**config.mk**
```make
export PLATFORM = ihp-sg13g2
export DESIGN_NAME = multicycle_control_unit
export DESIGN_NICKNAME = d
export VERILOG_FILES = /design/src/rtl/multicycle_control_unit_pkg.sv /design/src/rtl/multicycle_control_unit_instr_decoder.sv /design/src/rtl/multicycle_control_unit.sv
export SDC_FILE = /design/constraint.sdc
export NUM_CORES = 1
export LEC_CHECK = 0
export ABC_CLOCK_PERIOD_IN_PS = 1500
export BUFFER_PORTS_ARGS = -buffer_cell sg13g2_buf_2
export CAP_MARGIN = 10
export CORE_AREA = 25 25 88 91
export CTS_BUF_LIST = sg13g2_buf_8 sg13g2_buf_16
export DETAILED_ROUTE_END_ITERATION = 8
export DIE_AREA = 0 0 113 116
export PLACE_DENSITY = 0.74
export SLEW_MARGIN = 40
export SYNTH_ARGS = -nofsm -noshare
export SYNTH_HDL_FRONTEND = slang
export SYNTH_SLANG_ARGS = --single-unit
```
**constraint.sdc**
```tcl
create_clock -name clk -period 1.5 [get_ports clk]
set_clock_uncertainty 0.1 [all_clocks]
set_input_delay 0.075 -clock clk [delete_from_list [all_inputs] [get_ports clk]]
set_output_delay 0.075 -clock clk [all_outputs]
set_load 0.01 [all_outputs]
```
**src/rtl/multicycle_control_unit_pkg.sv**
```systemverilog
// Shared definitions for the multi-cycle control unit: opcodes, FSM state encoding,
// datapath select codes and instruction field positions.
package mcu_pkg;

    localparam int OPC_W   = 5;
    localparam int OPC_MSB = 15;
    localparam int OPC_LSB = 11;
    localparam int RD_MSB  = 10;
    localparam int RD_LSB  = 8;
    localparam int RM_MSB  = 7;
    localparam int RM_LSB  = 5;
    localparam int RN_MSB  = 4;
    localparam int RN_LSB  = 2;

    localparam logic [OPC_W-1:0] OP_ADD   = 5'b00000;
    localparam logic [OPC_W-1:0] OP_SUB   = 5'b00001;
    localparam logic [OPC_W-1:0] OP_ADDI  = 5'b00010;
    localparam logic [OPC_W-1:0] OP_SUBI  = 5'b00011;
    localparam logic [OPC_W-1:0] OP_ADDI8 = 5'b00100;
    localparam logic [OPC_W-1:0] OP_ADDU8 = 5'b00101;
    localparam logic [OPC_W-1:0] OP_MOVT  = 5'b00110;
    localparam logic [OPC_W-1:0] OP_CMP   = 5'b00111;
    localparam logic [OPC_W-1:0] OP_LDR   = 5'b01000;
    localparam logic [OPC_W-1:0] OP_STR   = 5'b01001;
    localparam logic [OPC_W-1:0] OP_B     = 5'b10000;
    localparam logic [OPC_W-1:0] OP_BEQ   = 5'b10001;
    localparam logic [OPC_W-1:0] OP_BNE   = 5'b10010;
    localparam logic [OPC_W-1:0] OP_BLT   = 5'b10011;
    localparam logic [OPC_W-1:0] OP_HALT  = 5'b11111;

    typedef enum logic [2:0] {
        ST_FETCH  = 3'd0,
        ST_DECODE = 3'd1,
        ST_EXEC   = 3'd2,
        ST_MEM    = 3'd3,
        ST_WB     = 3'd4,
        ST_BRANCH = 3'd5,
        ST_HALT   = 3'd6
    } state_t;

    typedef enum logic [2:0] {
        CLS_ALU   = 3'd0,
        CLS_CMP   = 3'd1,
        CLS_MOVT  = 3'd2,
        CLS_LDR   = 3'd3,
        CLS_STR   = 3'd4,
        CLS_BR    = 3'd5,
        CLS_HALT  = 3'd6,
        CLS_UNDEF = 3'd7
    } op_class_t;

    localparam logic [1:0] WB_ALU    = 2'b00;
    localparam logic [1:0] WB_MEM    = 2'b01;
    localparam logic [1:0] WB_IMM    = 2'b10;

    localparam logic [1:0] IMM_SEXT5 = 2'b00;
    localparam logic [1:0] IMM_SEXT8 = 2'b01;
    localparam logic [1:0] IMM_ZEXT8 = 2'b10;
    localparam logic [1:0] IMM_MOVT  = 2'b11;

    localparam logic [1:0] ALUB_RF   = 2'b00;
    localparam logic [1:0] ALUB_IMM  = 2'b01;

    // Branch condition codes coincide with the low two bits of the branch opcodes.
    localparam logic [1:0] BR_ALWAYS = 2'b00;
    localparam logic [1:0] BR_EQ     = 2'b01;
    localparam logic [1:0] BR_NE     = 2'b10;
    localparam logic [1:0] BR_LT     = 2'b11;

    localparam int FLAG_N = 3;
    localparam int FLAG_Z = 2;
    localparam int FLAG_V = 1;
    localparam int FLAG_C = 0;

endpackage

```
**src/rtl/multicycle_control_unit_instr_decoder.sv**
```systemverilog
// Combinational opcode decoder: classifies the instruction and produces the
// per-instruction datapath selects used by the sequencing FSM.
module instr_decoder
    import mcu_pkg::*;
(
    input  logic [OPC_W-1:0] opcode,
    output op_class_t        op_class,
    output logic [1:0]       imm_sel,
    output logic [1:0]       wb_sel,
    output logic [1:0]       alu_b_sel,
    output logic             alu_control,
    output logic             rm_from_rd,
    output logic             rn_from_rd,
    output logic [1:0]       br_cond
);

    always_comb begin
        op_class    = CLS_UNDEF;
        imm_sel     = IMM_SEXT5;
        wb_sel      = WB_ALU;
        alu_b_sel   = ALUB_RF;
        alu_control = 1'b0;
        rm_from_rd  = 1'b0;
        rn_from_rd  = 1'b0;
        br_cond     = opcode[1:0];
        case (opcode)
            OP_ADD:  op_class = CLS_ALU;
            OP_SUB: begin
                op_class    = CLS_ALU;
                alu_control = 1'b1;
            end
            OP_ADDI: begin
                op_class  = CLS_ALU;
                alu_b_sel = ALUB_IMM;
            end
            OP_SUBI: begin
                op_class    = CLS_ALU;
                alu_b_sel   = ALUB_IMM;
                alu_control = 1'b1;
            end
            OP_ADDI8: begin
                op_class   = CLS_ALU;
                imm_sel    = IMM_SEXT8;
                alu_b_sel  = ALUB_IMM;
                rm_from_rd = 1'b1;
            end
            OP_ADDU8: begin
                op_class   = CLS_ALU;
                imm_sel    = IMM_ZEXT8;
                alu_b_sel  = ALUB_IMM;
                rm_from_rd = 1'b1;
            end
            // MOVT merges imm8 with the low byte of Rd, so Rd is read on port A.
            OP_MOVT: begin
                op_class   = CLS_MOVT;
                imm_sel    = IMM_MOVT;
                wb_sel     = WB_IMM;
                rm_from_rd = 1'b1;
            end
            OP_CMP: begin
                op_class    = CLS_CMP;
                alu_control = 1'b1;
            end
            OP_LDR: begin
                op_class  = CLS_LDR;
                alu_b_sel = ALUB_IMM;
                wb_sel    = WB_MEM;
            end
            OP_STR: begin
                op_class   = CLS_STR;
                alu_b_sel  = ALUB_IMM;
                rn_from_rd = 1'b1;
            end
            OP_B, OP_BEQ, OP_BNE, OP_BLT: begin
                op_class = CLS_BR;
                imm_sel  = IMM_SEXT8;
            end
            OP_HALT: op_class = CLS_HALT;
            default: op_class = CLS_UNDEF;
        endcase
    end

endmodule

```
**src/rtl/multicycle_control_unit.sv**
```systemverilog
// Multi-cycle sequencer for the 16-bit RISC datapath: one FSM step per cycle,
// all datapath controls decoded from the current state and the latched instruction.
module multicycle_control_unit
    import mcu_pkg::*;
#(
    parameter int MEM_WAIT_MAX = 15,
    parameter int WAIT_CNT_W   = 4
) (
    input  logic        clk,
    input  logic        rst,
    input  logic [15:0] Instr,
    input  logic [3:0]  NZVC,
    input  logic        Mem_Ack,
    output logic        Mem_Req,
    output logic        Mem_Write_en,
    output logic        Addr_Sel,
    output logic        IR_Write_en,
    output logic        PC_Write_en,
    output logic        PC_Sel,
    output logic        RF_Write_en,
    output logic [1:0]  WB_Sel,
    output logic [2:0]  Rd_to_RF,
    output logic [2:0]  Rm_Rd_to_RF,
    output logic [2:0]  Rn_to_RF,
    output logic [1:0]  ALU_B_Sel,
    output logic        ALU_Control,
    output logic        ALUOut_CE,
    output logic [1:0]  Imm_Sel,
    output logic        Halted
);

    localparam logic [WAIT_CNT_W-1:0] WAIT_LIMIT = WAIT_CNT_W'(MEM_WAIT_MAX - 1);

    state_t                state_q;
    logic [3:0]            flags_q;
    logic [WAIT_CNT_W-1:0] wait_cnt;

    op_class_t  op_class;
    logic [1:0] dec_imm_sel;
    logic [1:0] dec_wb_sel;
    logic [1:0] dec_alu_b_sel;
    logic       dec_alu_control;
    logic       rm_from_rd;
    logic       rn_from_rd;
    logic [1:0] br_cond;

    logic [2:0] rd_f;
    logic [2:0] rm_f;
    logic [2:0] rn_f;
    logic [2:0] rm_addr;
    logic [2:0] rn_addr;
    logic       taken;
    logic       unused_ok;

    instr_decoder u_dec (
        .opcode      (Instr[OPC_MSB:OPC_LSB]),
        .op_class    (op_class),
        .imm_sel     (dec_imm_sel),
        .wb_sel      (dec_wb_sel),
        .alu_b_sel   (dec_alu_b_sel),
        .alu_control (dec_alu_control),
        .rm_from_rd  (rm_from_rd),
        .rn_from_rd  (rn_from_rd),
        .br_cond     (br_cond)
    );

    assign rd_f    = Instr[RD_MSB:RD_LSB];
    assign rm_f    = Instr[RM_MSB:RM_LSB];
    assign rn_f    = Instr[RN_MSB:RN_LSB];
    assign rm_addr = rm_from_rd ? rd_f : rm_f;
    assign rn_addr = rn_from_rd ? rd_f : rn_f;

    // Immediate low bits and the carry flag have no role in sequencing.
    assign unused_ok = ^{Instr[RN_LSB-1:0], flags_q[FLAG_C]};

    // Branches resolve against flags captured by the last ALU/CMP, not the live ALU outputs.
    always_comb begin
        case (br_cond)
            BR_ALWAYS: taken = 1'b1;
            BR_EQ:     taken = flags_q[FLAG_Z];
            BR_NE:     taken = ~flags_q[FLAG_Z];
            BR_LT:     taken = flags_q[FLAG_N] ^ flags_q[FLAG_V];
            default:   taken = 1'b0;
        endcase
    end

    always_ff @(posedge clk) begin
        if (rst) begin
            state_q  <= ST_FETCH;
            flags_q  <= '0;
            wait_cnt <= '0;
        end else begin
            wait_cnt <= '0;
            case (state_q)
                ST_FETCH: begin
                    if (Mem_Ack) begin
                        state_q <= ST_DECODE;
                    end else if (wait_cnt == WAIT_LIMIT) begin
                        state_q <= ST_HALT;
                    end else begin
                        wait_cnt <= wait_cnt + 1'b1;
                    end
                end
                ST_DECODE: begin
                    case (op_class)
                        CLS_BR:    state_q <= ST_BRANCH;
                        CLS_HALT:  state_q <= ST_HALT;
                        CLS_UNDEF: state_q <= ST_FETCH;
                        default:   state_q <= ST_EXEC;
                    endcase
                end
                ST_EXEC: begin
                    if (op_class == CLS_ALU || op_class == CLS_CMP) begin
                        flags_q <= NZVC;
                    end
                    case (op_class)
                        CLS_ALU, CLS_MOVT: state_q <= ST_WB;
                        CLS_LDR, CLS_STR:  state_q <= ST_MEM;
                        default:           state_q <= ST_FETCH;
                    endcase
                end
                ST_MEM: begin
                    if (Mem_Ack) begin
                        if (op_class == CLS_STR) begin
                            state_q <= ST_FETCH;
                        end else begin
                            state_q <= ST_WB;
                        end
                    end else if (wait_cnt == WAIT_LIMIT) begin
                        state_q <= ST_HALT;
                    end else begin
                        wait_cnt <= wait_cnt + 1'b1;
                    end
                end
                ST_WB:     state_q <= ST_FETCH;
                ST_BRANCH: state_q <= ST_FETCH;
                ST_HALT:   state_q <= ST_HALT;
                default:   state_q <= ST_FETCH;
            endcase
        end
    end

    // Output gating on rst lets a reset abort an in-flight memory request immediately.
    always_comb begin
        Mem_Req      = 1'b0;
        Mem_Write_en = 1'b0;
        Addr_Sel     = 1'b0;
        IR_Write_en  = 1'b0;
        PC_Write_en  = 1'b0;
        PC_Sel       = 1'b0;
        RF_Write_en  = 1'b0;
        WB_Sel       = WB_ALU;
        Rd_to_RF     = 3'd0;
        Rm_Rd_to_RF  = 3'd0;
        Rn_to_RF     = 3'd0;
        ALU_B_Sel    = ALUB_RF;
        ALU_Control  = 1'b0;
        ALUOut_CE    = 1'b0;
        Imm_Sel      = IMM_SEXT5;
        Halted       = 1'b0;
        if (!rst) begin
            case (state_q)
                ST_FETCH: begin
                    Mem_Req     = 1'b1;
                    IR_Write_en = Mem_Ack;
                    PC_Write_en = Mem_Ack;
                end
                ST_DECODE: begin
                    Rm_Rd_to_RF = rm_addr;
                    Rn_to_RF    = rn_addr;
                    Imm_Sel     = dec_imm_sel;
                end
                ST_EXEC: begin
                    Rm_Rd_to_RF = rm_addr;
                    Rn_to_RF    = rn_addr;
                    Imm_Sel     = dec_imm_sel;
                    ALU_B_Sel   = dec_alu_b_sel;
                    ALU_Control = dec_alu_control;
                    ALUOut_CE   = 1'b1;
                end
                ST_MEM: begin
                    Rm_Rd_to_RF  = rm_addr;
                    Rn_to_RF     = rn_addr;
                    Imm_Sel      = dec_imm_sel;
                    Mem_Req      = 1'b1;
                    Addr_Sel     = 1'b1;
                    Mem_Write_en = (op_class == CLS_STR);
                end
                ST_WB: begin
                    Rm_Rd_to_RF = rm_addr;
                    Rn_to_RF    = rn_addr;
                    Imm_Sel     = dec_imm_sel;
                    RF_Write_en = 1'b1;
                    Rd_to_RF    = rd_f;
                    WB_Sel      = dec_wb_sel;
                end
                ST_BRANCH: begin
                    Imm_Sel     = IMM_SEXT8;
                    PC_Write_en = taken;
                    PC_Sel      = taken;
                end
                ST_HALT: Halted = 1'b1;
                default: ;
            endcase
        end
    end

endmodule
```
# Word-level counts from Yosys, hierarchy flattened
# Index checks and enable logic that the tools add are counted.
[classes]
bitwise = 3
muxes = 49
n_eq_ne = 31
n_reduce_logical = 17
n_addsub = 1
[op_table]
columns = ["op", "count"]
rows = [
  ["$mux W3", 12],
  ["$eq A5 B5 Y1 const B", 5],
  ["$mux W1", 23],
  ["$eq A3 B3 Y1 const B", 7],
  ["$pmux W3 S7", 1],
  ["$eq A5 B3 Y1 const B", 4],
  ["$pmux W3 S5", 1],
  ["$eq A3 B2 Y1 const B", 4],
  ["$reduce_or A4 Y1", 3],
  ["$reduce_or A6 Y1", 2],
  ["$eq A5 B2 Y1 const B", 2],
  ["$eq A5 B4 Y1 const B", 2],
  ["$mux W2", 5],
  ["$pmux W3 S3", 1],
  ["$pmux W2 S2", 2],
  ["$eq A3 B1 Y1 const B", 2],
  ["$logic_not A3 Y1", 2],
  ["$pmux W2 S3", 1],
  ["$pmux W3 S2", 1],
  ["$reduce_or A2 Y1", 3],
  ["$reduce_or A3 Y1", 2],
  ["$eq A5 B1 Y1 const B", 1],
  ["$logic_not A5 Y1", 1],
  ["$reduce_or A5 Y1", 1],
  ["11 further kinds", 13],
]
[word_totals]
in_bits = 23
output_inout_bits = 25
register_bits = 11
word_cells = 104

# Depth between registers and ports, before layout
# Gate-level depths: netlist of run 1.
[logic_depth]
word_depth = 7
depth_mapped = 6
ltp_nobuf = 5

# Cells and area by module
# A second synthesis of run 1 with hierarchy kept.
[hier_totals]
hier_cells = 160
hier_area_um2 = 1981.3
[by_module_without_submodules]
columns = ["mod", "seq_area_each_um2", "cells_per_inst", "instances", "area_per_inst_um2"]
rows = [
  ["multicycle_control_unit", 489.9, 122, 1, 1620.3],
  ["instr_decoder", 0.0, 38, 1, 361.0],
]

# Least setup slack after synthesis of run 1
# OpenSTA, ideal clock, no wires.
[synth_timing]
path_kind = "register -> register"
start = "register state_q[1]"
end = "register flags_q[3]"
setup_time_ps = 119
synth_period_minus_slack_ps = 1034
arrival_time_ps = 814
path_slack_ps = 466
path_buffers = 1
t_required_ps = 1281
stages_incl_launch_ff = 5
cell_sequence = "dfrbpq_1 -> buf_1 -> nand4_1 -> mux2_1 -> nor2b_1"
[synth_between]
elab_chain_len = 2
[synth_lines]
columns = ["item", "line_no", "text"]
rows = [
  ["from (decl)", "multicycle_control_unit.sv:34", "state_t state_q;"],
  ["from (signal assigned)", "multicycle_control_unit.sv:89", "state_q <= ST_FETCH;"],
  ["from (signal assigned)", "multicycle_control_unit.sv:97", "state_q <= ST_DECODE;"],
  ["from (signal assigned)", "multicycle_control_unit.sv:99", "state_q <= ST_HALT;"],
  ["$eq A3 B2 Y1", "multicycle_control_unit.sv:94", "case (state_q)"],
  ["$reduce_and A2 Y1 (no line)", "n/a", ""],
  ["to (signal assigned)", "multicycle_control_unit.sv:90", "flags_q <= '0;"],
  ["to (signal assigned)", "multicycle_control_unit.sv:114", "flags_q <= NZVC;"],
  ["to (decl)", "multicycle_control_unit.sv:35", "logic [3:0] flags_q;"],
]
# No other way between the ends.
# A chain may end at the register's enable or synchronous reset.

# Worst setup path in the final report of run 1
[layout_timing]
start = "register state_q[1]"
end = "output ALU_Control"
[layout_between]
elab_chain_len = 3
[layout_lines]
columns = ["item", "line_no", "text"]
rows = [
  ["$eq A3 B2 Y1", "multicycle_control_unit.sv:162", "case (state_q)"],
  ["$mux W1", "multicycle_control_unit.sv:162", ""],
  ["$mux W1", "multicycle_control_unit.sv:161", "if (!rst) begin"],
  ["to (decl)", "multicycle_control_unit.sv:26", "output logic ALU_Control,"],
]
# No other way between the ends.

==> results of run 1 <==
kinds of logic (layout without fill, tap and decap cells):
kind of cell	after synthesis	in the layout	share of synthesized area, %
XOR/XNOR	7	7	5.81
AO/OA/AOI/OAI	20	20	11.0
AND/OR/NAND/NOR	75	75	38.2
buffers and inverters	12	58	8.82
other	2	11	0.830
multiplexers	7	7	7.37
flip-flops	10	10	28.0
worst paths after layout:
kind,to,slack (ns),cells past startpoint
hold reg to reg,wait_cnt[0],0.22,1
hold / removal,flags_q[1],0.02,2
setup reg to reg,flags_q[2],0.30,4
setup / recovery,ALU_Control,0.27,5
cell type report:
cell class | count | area [um^2] | area share, %
tie cells | 11 | 79.8 | 3.63
multi-input cells | 109 | 1090 | 49.6
repair buffers | 49 | 434 | 19.7
flip-flops and latches | 10 | 490 | 22.3
clock buffers | 3 | 70.8 | 3.22
inverters | 6 | 34.5 | 1.57
cell usage after synthesis, types with 2 or more instances:
cell	count	share of area (%)
a21oi_1	6	3.1
xnor2_1	3	2.5
nand3_1	9	4.7
nor2_1	18	7.5
o21ai_1	10	5.2
buf_16	2	5.2
dfrbpq_1	10	28
nor4_1	2	1.2
nor2b_1	11	5.7
buf_1	4	1.7
nor3_1	2	1.0
nand4_1	2	1.2
xor2_1	4	3.3
or2_1	3	1.6
nand2b_1	8	4.1
inv_1	5	1.6
mux2_1	6	6.2
nand2_1	10	4.1
and2_1	4	2.1
a22oi_1	3	1.9
power breakdown:
part / internal [W] / switching [W]
clock: 0.000147 / 0.0000668
combinational: 0.0000551 / 0.0000648
sequential: 0.000371 / 0.00000603
total: 0.000573 / 0.000138
state kept, by name (all words and copies together) (netlist names):
signal	count
wait_cnt	4
state_q	3
flags_q	3
per-stage QoR:
stage	setup slack, ns	cell area, um^2	total power [W]	std cells	hold slack, ns
after floorplan	0.466	1810	0.000458	142	0.0278
after global placement	0.348	2130	0.000496	185	0.149
after detailed placement	0.317	2130	0.000499	185	0.152
after CTS	0.267	2200	0.000718	188	0.0193
after global routing	0.187	2200	0.000748	188	0.0300
final	0.266	2200	0.000710	188	0.0221
worst max-delay path, stage by stage (launching register included):
cell and delay (ns):
dfrbpq_1 0.21, buf_1 0.17, nand2b_1 0.13, nor2b_1 0.15, and4_1 0.19, buf_2 0.09
layer usage:
metal,global-route usage (%),part of all wire (%),up-vias
Metal5,0,0,-
Metal4,0,2.2,0
Metal3,6.94,45,26
Metal2,12.4,53,495
Metal1,-,-,554
==> results.tsv, run 1 <==
metric	value	unit
number of buffers created by CTS	3	
Die Ht	116	um
first-pass GRT wire length	6860	um
Post-Synthesis Cells	133	
Worst-Skew Late Latency	0.12	ns
drt wl/cell	23.5	um
Die Wd	113	um
power per cell area	323	nW/um^2
Synth Register Bits	10	
drt total wl	4410	um
Reg clk slew, reported paths	0.02	ns
sequential share of the synthesized area	28.0	%
# fillers	247	
total leakage power	121	nW
ant diodes	0	
CP Class	register to output port	
I/O pin cnt	48	
GRT Util Overall	4.71	%
WL Metal2	2340	um
post-synth cell types	31	
Critical Path Source Type	register	
Initial Utilization	43.6	%
H-Tree Depth	1	
Peak VDD IR	3600	uV
routed wl Metal4	97	um
fin crit share	82.3	%
Congestion Overflow GR	0	
Max transition margin	85.9	%
max-fanout violation count	0	
fin nets	213	
Post-CTS Repair Setup Buffers	0	
most common cell after layout, fill and taps aside	buf_2	
most frequent cells in the layout	43 x buf_2, 18 x nor2_1, 11 x nor2b_1	
post-DR vias/cell	5.72	
initial antenna violation count	0	
IO Port Bufs	43	
status	finished clean	
routed wl Metal3	1970	um
antenna viol nets, final	0	
Post-CTS Hold Buffers	0	
num rows	17	
via count	1075	
reg2reg start	state_q[2]	
count of final max-slew check failures	0	
Worst setup EP type	output port	
mean cell area of the mapped netlist	13.2	um^2
CP max FO	8	
Clock Path Buffers	2	
Final min period	1.23	ns
Max Clk Rate	810	MHz
post-synthesis cell area	1750	um^2
crit path from	state_q[1]	
die area	13100	um^2
root buffer cell	buf_8	
RSZ-0062 raised after global routing	no	
drt pass-1 iters	4	
post-CTS sizing	0	
Core ar.	4010	um^2
clock sink count	10	
final core occ	54.8	%
DR iter-0 viols	129	
pin count of the biggest net entering global routing	9	
WP data required	1.32	ns
worst slew pin tran	0.352	ns
count of final setup violators	0	
drt drc	0	
number of global-route vias before repair	1052	
hold_sp	rst	
Fin. Hold Viols	0	
max_cap viols	0	
CTS tree	done	
detailed placer's ending HPWL	3840	um
Top FF cell, synth	dfrbpq_1	
share of layout cells above drive strength 1	26.6	%
CP arrival	1.06	ns
tap cells	0	
Final GP Congestion	0.595	
post-route setup TNS	0	ns
P&R area growth vs syn	25.7	%
Min-Delay Path Class	input pin to register	
Synthesis Warnings	1	
No activity file was read; power rests on OpenSTA's default activity.
==> inputs of run 2 (changes only) <==
Settings changed: ABC_CLOCK_PERIOD_IN_PS 1500 to 1200.
Clock period 1.5 ns to 1.2 ns, I/O delays scaled along.
==> run 2 against run 1 <==
Effect of this change:
- global-route usage about the same
- final area grew 2.6%
- register-to-register slack lost 0.15 ns
- flip-flop and latch count unchanged
- setup slack got worse by 0.19 ns
- die area unchanged
- clock-buffer cell count did not move
- utilization increased by 1.4 points
- routed wire length grew 0.32%
- via count fell by 1.6%
- first-iteration DRC count shrank 12%
==> results.tsv, run 2 (synthesized netlist as in run 1, its figures left out) <==
metric	value	unit	change
status	finished clean		
crit path from	state_q[2]		
DR iter-0 viols	113		-12%
Final GP Congestion	0.600		+0.84%
tap cells	0		unchanged
die area	13100	um^2	unchanged
Largest regs	wait_cnt x4, flags_q x3, state_q x3		
CP Class	register to output port		
number of global-route vias before repair	1046		-0.57%
ant diodes	0		unchanged
Initial Utilization	43.6	%	unchanged
first-pass GRT wire length	6910	um	+0.74%
Multi-input gate area	1110	um^2	+1.7%
crit path to	ALU_Control		
FF/Latch Area	492	um^2	+0.37%
Metal2 Usage GRT	12.6	%	+0.18 points
most frequent cells in the layout	46 x buf_2, 18 x nor2_1, 10 x nor2b_1, 10 x o21ai_1, 10 x tiehi		
Die Ht	116	um	unchanged
Clock Path Buffers	2		unchanged
Setup WS post-layout	0.0776	ns	-0.188 ns
Final min period	1.12	ns	
GRT Util Overall	4.76	%	+0.047 points
Fin. Hold Viols	0		unchanged
I/O pin cnt	48		unchanged
post-DR vias/cell	5.51		-3.6%
fin crit share	93.5	%	
count of final setup violators	0		unchanged
clock sink count	10		unchanged
Core ar.	4010	um^2	unchanged
RSZ-0062 raised after global routing	no		
drt pass-1 iters	4		unchanged
number of buffers created by CTS	3		unchanged
Worst-Skew Late Latency	0.12	ns	about the same
P&R area growth vs syn	28.9	%	
worst slew pin tran	0.236	ns	-0.117 ns
IO Port Bufs	43		unchanged
fin nets	217		+1.9%
initial antenna violation count	0		unchanged
Top reg by flops	wait_cnt		
root buffer cell	buf_8		
drt total wl	4430	um	+0.32%
WP data required	1.04	ns	-0.28 ns
max_cap viols	0		unchanged
Largest register FFs	4		unchanged
global routing usage on Metal3	6.97	%	+0.028 points
count of final max-slew check failures	0		unchanged
antenna viol nets, final	0		unchanged
Min-Delay Path Class	input pin to register		
Max transition margin	90.6	%	+4.7 points
Place WS	0.109	ns	-0.209 ns
Max Clk Rate	891	MHz	
most common cell after layout, fill and taps aside	buf_2		
Worst R2R Path Depth	5		+1
max-fanout violation count	0		unchanged
Reg clk slew, reported paths	0.03	ns	about the same
# fillers	245		-0.81%
pin count of the biggest net entering global routing	9		unchanged
CP max FO	7		-1
CP arrival	0.96	ns	-0.10 ns
detailed placer's ending HPWL	3800	um	-1.3%
CTS tree	done		
Die Wd	113	um	unchanged
drt wl/cell	23.1	um	-1.8%
post-route setup TNS	0	ns	unchanged
Metal4 GRT Util	0	%	unchanged
Peak VDD IR	4740	uV	+32%
Most Crowded Layer GR	Metal2		
Congestion Overflow GR	0		unchanged
Worst setup EP type	output port		
r2r endpoint	state_q[1]		
total leakage power	119	nW	-1.7%
Post-CTS Repair Setup Buffers	0		unchanged
power per cell area	398	nW/um^2	+23%
drt drc	0		unchanged
share of layout cells above drive strength 1	30.7	%	+4.1 points
via count	1058		-1.6%
reg2reg start	state_q[1]		
Critical Path Source Type	register		
H-Tree Depth	1		unchanged
flop2flop setup slack	0.15	ns	-0.15 ns
num rows	17		unchanged
run 2: cell count changes in the layout (fill, tap and decap cells not counted), sizes merged:
cell,before,now
buf,52,56
run 2: layout make-up:
cell class | instances | area share (%)
Tie cell | 11 | 3.54
Timing Repair Buffer | 53 | 20.8
Sequential cell | 10 | 21.8
Inverter | 6 | 1.61
Multi-Input combinational cell | 109 | 49.2
Clock buffer | 3 | 3.14
run 2: where the power goes:
part           total (W)  switching [W]  internal, W
Combinational   0.000160      0.0000849    0.0000755
Clock           0.000269      0.0000847     0.000184
Sequential      0.000470     0.00000598     0.000464
Total           0.000899       0.000176     0.000723
run 2: how the worst min path moves through the flow:
stage               startpoint          to  slack, ns  cells past startpoint
detailed placement         rst  flags_q[1]       0.14                      2
CTS                        rst  flags_q[1]     0.0003                      2
floorplan                  rst  flags_q[1]       0.01                      1
global placement           rst  flags_q[1]       0.14                      2
global route               rst  flags_q[3]       0.02                      2
finish                     rst  flags_q[1]      0.006                      2
run 2: through the flow:
step	instances	total power (W)	hold WS (ns)	cell area, um^2	utilization, %
global route	192	0.000937	0.0150	2260	56.2
CTS	192	0.000899	0.000328	2230	55.6
finish	192	0.000899	0.00558	2260	56.2
floorplan	142	0.000572	0.0128	1810	-
detailed placement	189	0.000627	0.139	2160	53.8
global placement	189	0.000623	0.137	2160	53.8
run 2: critical path, cell delays in order, from the launching register on:
cell	delay [ns]
dfrbpq_2	0.22
nor2_1	0.10
buf_1	0.12
nor2b_2	0.14
and4_1	0.17
buf_2	0.09
run 2: metal layers:
metal / share of wire [%] / vias to the layer above / wire length, um
Metal5: 0 / - / 0
Metal4: 2.1 / 0 / 93
Metal3: 44 / 21 / 1970
Metal2: 53 / 476 / 2360
Metal1: - / 561 / -
run 2: timing repair:
item,CTS,global route
endpoints found under the setup margin,0,11
hold buffers,0,0
gates resized for setup,0,8
